### config.mk
export PLATFORM = asap7
export DESIGN_NAME = i2c_sched
export DESIGN_NICKNAME = d
export VERILOG_FILES = /design/src/rtl/i2c_sched.sv
export SDC_FILE = /design/constraint.sdc
export NUM_CORES = 1
export LEC_CHECK = 0
export BUFFER_PORTS_ARGS = -buffer_cell BUFx2_ASAP7_75t_R
export CAP_MARGIN = 20
export CORE_MARGIN = 1.2
export CORE_UTILIZATION = 58
export CORNER = BC
export DETAILED_ROUTE_END_ITERATION = 10
export PLACE_DENSITY = 0.9
export SLEW_MARGIN = 20
export SYNTH_ARGS = -nofsm -noshare
export SYNTH_HDL_FRONTEND = slang
export SYNTH_SLANG_ARGS = --single-unit
### constraint.sdc
# times in ps, capacitances in fF
create_clock -name clk_256fs -period 240 [get_ports clk_256fs]
set_input_delay 12 -clock clk_256fs [delete_from_list [all_inputs] [get_ports clk_256fs]]
set_output_delay 12 -clock clk_256fs [all_outputs]
set_load 1 [all_outputs]
### src/rtl/i2c_sched.sv
// Arbiter for the shared I2C engine: codec init first, then round-robin between
// the four requesters, with a watchdog that aborts a stuck engine transaction.
module i2c_sched #(
   parameter int TIMEOUT = 65535
) (
   input  logic       clk_256fs,
   input  logic       rst,
   input  logic [3:0] req,
   output logic [3:0] grant,
   output logic [1:0] sel,
   output logic       eng_start,
   input  logic       eng_done,
   input  logic       eng_nack,
   output logic       eng_abort,
   output logic [3:0] done,
   output logic       nack,
   output logic       timeout_err,
   output logic       init_done
);

   typedef enum logic [1:0] {IDLE, ISSUE, WAIT, RELEASE} state_t;

   localparam logic [15:0] TIMER_LAST = 16'(TIMEOUT - 1);

   state_t      state, state_nxt;
   logic [3:0]  grant_nxt, done_nxt;
   logic [1:0]  sel_nxt;
   logic [1:0]  last, last_nxt;
   logic [15:0] timer, timer_nxt;
   logic        eng_start_nxt, eng_abort_nxt, nack_nxt, timeout_err_nxt, init_done_nxt;
   logic [3:0]  cand;
   logic [2:0]  win;

   // Returns {found, index}; the requester right after last_idx has top priority.
   function automatic logic [2:0] rr_pick(input logic [3:0] r, input logic [1:0] last_idx);
      logic [2:0] res;
      logic [1:0] idx;
      res = 3'b000;
      for (int i = 4; i >= 1; i--) begin
         idx = last_idx + 2'(i);
         if (r[idx]) res = {1'b1, idx};
      end
      return res;
   endfunction

   // Until the codec is initialised only requester 0 may compete.
   assign cand = init_done ? req : {3'b000, req[0]};
   assign win  = rr_pick(cand, last);

   always_comb begin
      state_nxt       = state;
      grant_nxt       = grant;
      sel_nxt         = sel;
      last_nxt        = last;
      timer_nxt       = timer;
      init_done_nxt   = init_done;
      eng_start_nxt   = 1'b0;
      eng_abort_nxt   = 1'b0;
      done_nxt        = 4'b0000;
      nack_nxt        = 1'b0;
      timeout_err_nxt = 1'b0;
      case (state)
         IDLE: begin
            if (win[2]) begin
               grant_nxt = 4'b0001 << win[1:0];
               sel_nxt   = win[1:0];
               state_nxt = ISSUE;
            end
         end
         ISSUE: begin
            eng_start_nxt = 1'b1;
            timer_nxt     = 16'd0;
            state_nxt     = WAIT;
         end
         WAIT: begin
            // A completion arriving on the last timer count beats the watchdog.
            if (eng_done) begin
               done_nxt  = grant;
               nack_nxt  = eng_nack;
               state_nxt = RELEASE;
            end else if (timer == TIMER_LAST) begin
               done_nxt        = grant;
               nack_nxt        = 1'b1;
               eng_abort_nxt   = 1'b1;
               timeout_err_nxt = 1'b1;
               state_nxt       = RELEASE;
            end else begin
               timer_nxt = timer + 16'd1;
            end
         end
         RELEASE: begin
            grant_nxt = 4'b0000;
            sel_nxt   = 2'd0;
            last_nxt  = sel;
            if (done[0] && !nack) init_done_nxt = 1'b1;
            state_nxt = IDLE;
         end
         default: state_nxt = IDLE;
      endcase
   end

   always_ff @(posedge clk_256fs) begin
      if (rst) begin
         state       <= IDLE;
         grant       <= 4'b0000;
         sel         <= 2'd0;
         last        <= 2'd3;
         timer       <= 16'd0;
         init_done   <= 1'b0;
         eng_start   <= 1'b0;
         eng_abort   <= 1'b0;
         done        <= 4'b0000;
         nack        <= 1'b0;
         timeout_err <= 1'b0;
      end else begin
         state       <= state_nxt;
         grant       <= grant_nxt;
         sel         <= sel_nxt;
         last        <= last_nxt;
         timer       <= timer_nxt;
         init_done   <= init_done_nxt;
         eng_start   <= eng_start_nxt;
         eng_abort   <= eng_abort_nxt;
         done        <= done_nxt;
         nack        <= nack_nxt;
         timeout_err <= timeout_err_nxt;
      end
   end

endmodule

=== After elaboration in Yosys (flattened, before gate mapping) ===
Cells that the tools add are included.

* Bitwise logic cells: 1
* Magnitude comparators: 4
* Reduce and logical (&&, ||, !) cells: 11
* Multiplexer cells: 29
* Equal/unequal tests: 8
* Shift-type cells: 1
* $add $sub $neg: 4

{| class="wikitable"
|+ Operators with widths
! kind !! count
|-
| $mux W16 || 2
|-
| $pmux W16 S2 || 1
|-
| $add A16 B1 Y16 const B || 1
|-
| $eq A16 B16 Y1 const B || 1
|-
| $mux W4 || 4
|-
| $lt A2 B3 Y1 const B || 4
|-
| $mux W3 || 4
|-
| $bmux W1 S2 || 4
|-
| $mux W2 || 4
|-
| $pmux W2 S4 || 1
|-
| $pmux W4 S2 || 1
|-
| $mux W1 || 7
|-
| $ne A2 B2 Y1 const B || 3
|-
| $reduce_and A2 Y1 || 3
|-
| $add A2 B2 Y2 const B || 2
|-
| $eq A2 B2 Y1 const B || 2
|-
| $pmux W2 S2 || 1
|-
| $reduce_bool A2 Y1 || 2
|-
| $shl A1 B2 Y4 const A || 1
|-
| $ne A3 B3 Y1 const B || 1
|-
| $reduce_and A3 Y1 || 1
|-
| $reduce_or A3 Y1 || 1
|-
| $add A2 B1 Y2 const B || 1
|-
| $eq A2 B1 Y1 const B || 1
|-
| other kinds (5) || 5
|}

* Output and inout port bits: 15
* Word-level logic and storage cells: 68
* Input bits: 8
* Flip-flop bits (word level): 34

=== Logic depth before layout (Yosys ltp) ===
Gate-level depths: netlist of the first run.

* Depth after elaboration: 10
* Gate-level depth with buffers: 7
* Depth with buffers taken out: 5

=== Worst setup path after synthesis of the first run ===
Ideal clock, no wire load.

* Kind: flip-flop to flip-flop
* Start point: register timer[9]
* End point: register timer[9]
* Required time: 226.0 ps
* Stages on the path, launching flop included: 7
* Library setup time: 14.0 ps
* Setup slack: 16.9 ps
* Buffers on the path: 1
* Period minus slack after synthesis: 223.1 ps
* Data arrival time: 209.1 ps
* Cell sequence: DFFHQNx1 -> OR5x1 -> OR5x1 -> OA21x2 -> BUFx6f -> OR4x1 -> NAND3x1

* Longest elaborated chain between the ends: 4

{| class="wikitable"
|+ RTL lines
! what !! line !! source
|-
| start, declared || 29 || <nowiki>logic [15:0] timer, timer_nxt;</nowiki>
|-
| start signal, assigned || 120 || <nowiki>timer <= timer_nxt;</nowiki>
|-
| $add A16 B1 Y16 || 88 || <nowiki>timer_nxt = timer + 16'd1;</nowiki>
|-
| $mux W16 || 81 || <nowiki>end else if (timer == TIMER_LAST) begin</nowiki>
|-
| $mux W16 || 77 || <nowiki>if (eng_done) begin</nowiki>
|-
| $pmux W16 S2 || 62 || <nowiki>case (state)</nowiki>
|}

Parallel ways exist; a longest one is shown, timed or not. The select of a mux whose other input is x is not followed.
A chain may end at the register's enable or synchronous reset.

=== Worst setup path in the final report of the first run ===
* Start point: register timer[10]
* End point: register timer[9]

* Longest elaborated chain between the ends: 3

{| class="wikitable"
|+ RTL lines
! what !! line
|-
| $eq A16 B16 Y1 || 81
|-
| $ne A2 B2 Y1 (no line) || n/a
|-
| $reduce_and A3 Y1 (no line) || n/a
|}

No other way between the ends.

==> results of run 1 <==
## through the flow
| step | setup WS, ps | std cells | hold WS [ps] | cell area [um^2] |
|---|---|---|---|---|
| detailed placement | 19.8 | 305 | 25.5 | 31.9 |
| finish | 14.4 | 318 | 6.09 | 32.8 |
| floorplan | 16.9 | 243 | 7.93 | 29.6 |
| global route | 9.78 | 318 | 4.81 | 32.8 |
| CTS | 15.9 | 318 | 5.52 | 32.8 |
| global placement | 22.4 | 305 | 24.3 | 31.9 |
## flip-flops by register name (all words and copies together), names as in the netlist, 2 cells and up
name   cells
last       2
done       4
state      2
sel        2
timer     16
grant      4
## kinds of logic (layout without fill, tap and decap cells)
| logic type | count (synthesis) | count (layout) | share of synthesized area |
|---|---|---|---|
| simple gates | 101 | 101 | 0.329 |
| compound gates | 54 | 54 | 0.230 |
| buf+inv | 53 | 78 | 0.101 |
| flops | 34 | 34 | 0.335 |
| xor+xnor | 1 | 1 | 0.00541 |
## final cells by class
type,instances,area share
tap,50,0.0444
multi-input combinational,156,0.509
clock inverter,3,0.00755
inverter,37,0.0497
clock buffer,5,0.0111
timing repair buffer,33,0.0759
sequential,34,0.302
## final timing paths
check | end | slack, ps | cells past startpoint
setup / recovery | timer[9] | 14 | 5
hold / removal | state[0] | 6 | 3
setup reg to reg | timer[9] | 14 | 5
hold reg to reg | done[3] | 38 | 1
## placed cells by master (no fill, tap or decap), types with 2 or more instances in the layout
cell type / Yosys / final
OA211x2: 6 / 6
OR2x2: 4 / 4
AO21x1: 11 / 11
AND4x1: 3 / 3
AND3x1: 9 / 9
OA31x2: 3 / 3
INVx3: 0 / 2
BUFx2: 13 / 32
AOI211x1: 3 / 3
OR4x1: 14 / 14
OA21x2: 8 / 8
AND2x2: 7 / 7
OR3x1: 20 / 20
AO22x1: 2 / 2
NAND2x1: 13 / 13
AO32x1: 2 / 2
NAND3x1: 2 / 2
BUFx3: 0 / 6
AOI21x1: 8 / 8
OAI21x1: 4 / 4
OR5x1: 7 / 7
DFFHQNx1: 34 / 34
INVx1: 36 / 36
NOR3x1: 4 / 4
NOR2x1: 17 / 17
## metal layers
layer	track usage	share of wire	wire, um	up-vias
M4	0.0228	0.10	54	19
M5	0.0309	0.033	17	0
M1	-	-	-	901
M2	0.170	0.41	212	1184
M3	0.136	0.45	234	134
M7	0	0	0	-
M6	0	0	0	0
## report_power, final
group / switching, mW / internal (mW)
clock network: 0.0847 / 0.0366
registers: 0.00493 / 0.217
logic: 0.0335 / 0.0201
total: 0.123 / 0.274
## what timing repair did
action                                  4_1_cts  5_1_grt
endpoints found under the hold margin         6        0
hold buffers                                  5        0
endpoints found under the setup margin        0        0
## critical path, stage by stage, from the launching register on
cell and delay (ps):
DFFHQNx1 48, OR5x1 42, OR5x1 42, OA21x2 36, OR4x1 32, NAND3x1 14
==> flow_summary.toml, run 1 <==
[yosys]
ys_seq_elements = 34
ys_seq_area_frac = 0.335
synth_cells = 243
ys_warn_count = 1
netlist.area_leader.share = 0.335
synth_area_leaders = "DFFHQNx1 33%, OR3x1 5.9%, INVx1 5.3%, NOR2x1 5.0%, OR4x1 4.8%"
synth_top_cell_by_area = "DFFHQNx1"
synthTopCellsByCount = "36 x INVx1, 34 x DFFHQNx1, 20 x OR3x1"
async_flop_share = 0
synth_most_common_cell = "INVx1"
syn_area_um2 = 29.6
syn_nets = 251
synthFlopType = "DFFHQNx1"
ys_types = 35
avgSynthCellArea_um2 = 0.122

[clocking]
clk_pin_slew_worst_paths_ps = 27
root_buffer = "BUFx2"
cts_buffer_depth = 2
cts_buffers = 5
insertion_delay_ps = 40
clock_sinks = 34
cts_resized = 0
cts_tree = "done"
cts_setup_buffers = 0
htreeDepth = 2

[final_layout]
nFillCells = 253
multiInputGateArea_um2 = 16.7
final_util = 0.688
synthToLayoutAreaGrowth_pct = 10.8
regArea_um2 = 9.91
layout-drive-gt1-share = 0.284
diodes = 0
nNetsFinal = 275

[critical_path]
worstPathMaxFanout = 14
required_ps = 269
startpoint = "timer[10]"
crit_type = "flip-flop to flip-flop"
regToRegStartpoint = "timer[10]"
critPathLaunchType = "flip-flop"
crit_path_end_kind = "flip-flop"
crit_arrival_ps = 255

[floorplanning]
pin_count = 23
core_um2 = 47.7
initial_core_util = 0.620
fp.dieH_um = 9.55
die_x_um = 9.55
fp-row-count = 25
dieArea_um2 = 91.1

[sta]
rsz0062_at_grt = "no"
tightest_slew_ps = 101
slew_viol_final = 0
finClkSkew_ps = 3.49
setup_tns_ps = 0
slew_headroom = 0.684
setup_viol = 0
fin_crit_ps = 226
hold_violations = 0
post-route-period-util = 0.940
timing.fmax_ghz = 4.43

[global_route]
grt_max_degree = 24
grt.overflow.total = 0
track_usage = 0.0737
grt_pass1_vias = 1996
grt_pass1_wl_um = 855

[hold_path]
hold_path_class = "input pin to flip-flop"
hp-start = "req[0]"

[pwr]
power_mw = 0.397
power_density_nw_per_um2 = 12100
power_leakage_nw = 19.4
ir_worst_vdd_mv = 2.87

[place]
gp_congestion = 0.527
dpl.hpwl_um = 378
port_buffers = 22

[detailed_routing]
wl_um = 518
first_pass_iters = 4
vias = 2238
drcViolationCount = 0
ant_nets = 0
wl_per_cell_um = 1.63
drtIter0Drc = 46
vias_per_cell = 7.04

[flow_run]
drv_cap = 0

[run_status]
outcome = "finished, final reports clean"
No activity file was read; power rests on OpenSTA's default activity.
==> run 2, diff against run 1 <==
Settings changed: CORE_UTILIZATION 58 to 25, CTS_CLUSTER_DIAMETER set to 10, PLACE_DENSITY 0.9 to 0.53.
==> flow_summary.toml, run 2 (synthesis results as in run 1) <==
[global_route]
grt_pass1_vias = 2031
grt_pass1_wl_um = 952
track_usage = 0.0406
grt.overflow.total = 0
grt_max_degree = 16

[floorplanning]
die_x_um = 13.3
pin_count = 23
dieArea_um2 = 177
fp.dieH_um = 13.3
fp-row-count = 39
initial_core_util = 0.261
core_um2 = 114

[detailed_routing]
wl_um = 585
first_pass_iters = 4
ant_nets = 0
vias_per_cell = 6.32
drcViolationCount = 0
wl_m2_um = 246
wl_m4_um = 45
wl_m3_um = 268
vias = 2192
drtIter0Drc = 45
wl_per_cell_um = 1.69

[sta]
fin_crit_ps = 223
hold_ws_ps = 4.01
slew_headroom = 0.763
setup_ws_ps = 16.8
tightest_slew_ps = 75.8
finClkSkew_ps = 2.55
setup_tns_ps = 0
slew_viol_final = 0
timing.fmax_ghz = 4.48
hold_violations = 0
post-route-period-util = 0.930
setup_viol = 0
rsz0062_at_grt = "no"

[final_layout]
nNetsFinal = 277
largest_reg_flops = 16
final_common_cell = "INVx1"
layout-drive-gt1-share = 0.286
top_register = "timer"
diodes = 0
synthToLayoutAreaGrowth_pct = 15.4
largest_registers = "timer x16, done x4, grant x4"
final_area_um2 = 34.2
final_cell_mix = "36 x INVx1, 34 x DFFHQNx1, 28 x BUFx2"

[clocking]
cts_buffer_depth = 2
root_buffer = "BUFx4"
insertion_delay_ps = 42
cts_tree = "done"
cts_buffers = 5
htreeDepth = 2
cts_resized = 0
clock_sinks = 34
clk_pin_slew_worst_paths_ps = 17

[critical_path]
cp_common_cell = "OR5x1"
cp_slowest_stage_delay_ps = 51
crit_type = "flip-flop to flip-flop"
worstPathMaxFanout = 5
required_ps = 274
cp_num_buf_inv = 1
crit_arrival_ps = 258
crit_chain = "OR4x1 > OR5x1 > OR5x1 > AO21x1 > AOI21x1 > BUFx2"
crit_path_end_kind = "flip-flop"
crit_family = "simple AND/OR/NAND/NOR gates"
critPathLaunchType = "flip-flop"
slowest_stage = "DFFHQNx1"

[pwr]
switchingPower_mw = 0.114
power_mw = 0.459
seq_power_share = 0.489
power_frac_clock = 0.394
power_leakage_nw = 19.9
ir_worst_vdd_mv = 5.96
pwr-share-comb = 0.116
intPower_mw = 0.345
power_density_nw_per_um2 = 13400
switching_share = 0.249

[hold_path]
hold_path_class = "input pin to flip-flop"

[place]
place_area_um2 = 32.8
port_buffers = 22
post-place-ws_ps = 19.7
dpl.hpwl_um = 439
gp_congestion = 0.543

[run_status]
outcome = "finished, final reports clean"

[flow_run]
drv_cap = 0
==> run 2: power groups by stage <==
stage	Combinational [mW]	Clock, mW	Sequential [mW]
6_report	0.0534	0.181	0.224
5_1_grt	0.0560	0.189	0.225
4_1_cts	0.0535	0.183	0.224
3_5_place_dp	0.0516	0	0.232
3_3_place_gp	0.0515	0	0.232
2_1_floorplan	0.0457	0	0.229
==> run 2: per-layer routing <==
layer / part of all wire / track usage
M2: 0.42 / 0.0951
M3: 0.46 / 0.0739
M4: 0.077 / 0.0124
M5: 0.043 / 0.0183
M6: 0 / 0
M7: 0 / 0
==> run 2: layout make-up <==
cell class                 instances  area, um^2
clock buffer                       7       0.977
fill                             527        79.5
inverter                          37        1.63
multi-input combinational        156        16.7
sequential                        34        9.91
tap                               78        2.27
timing repair buffer              35        2.65
==> run 2: what timing repair did <==
item,CTS,global route
hold buffers,6,0
setup buffers,0,0
endpoints found under the hold margin,6,0
==> run 2: worst paths after layout <==
kind,to,slack (ps),cells past startpoint,start
max,nack,17,6,timer[4]
min,state[1],4,3,rst
max reg2reg,nack,17,6,timer[4]
min reg2reg,done[3],35,1,grant[3]
==> run 2: per-stage QoR <==
| stage | cells | utilization |
|---|---|---|
| after global routing | 347 | 0.301 |
| final | 347 | 0.301 |
| after detailed placement | 334 | 0.288 |
| after CTS | 347 | 0.301 |
| after global placement | 334 | 0.288 |
| after floorplan | 243 | - |
==> run 2: worst min-delay path: stages <==
cell and delay, ps:
BUFx2 10, BUFx2 25, OAI21x1 8
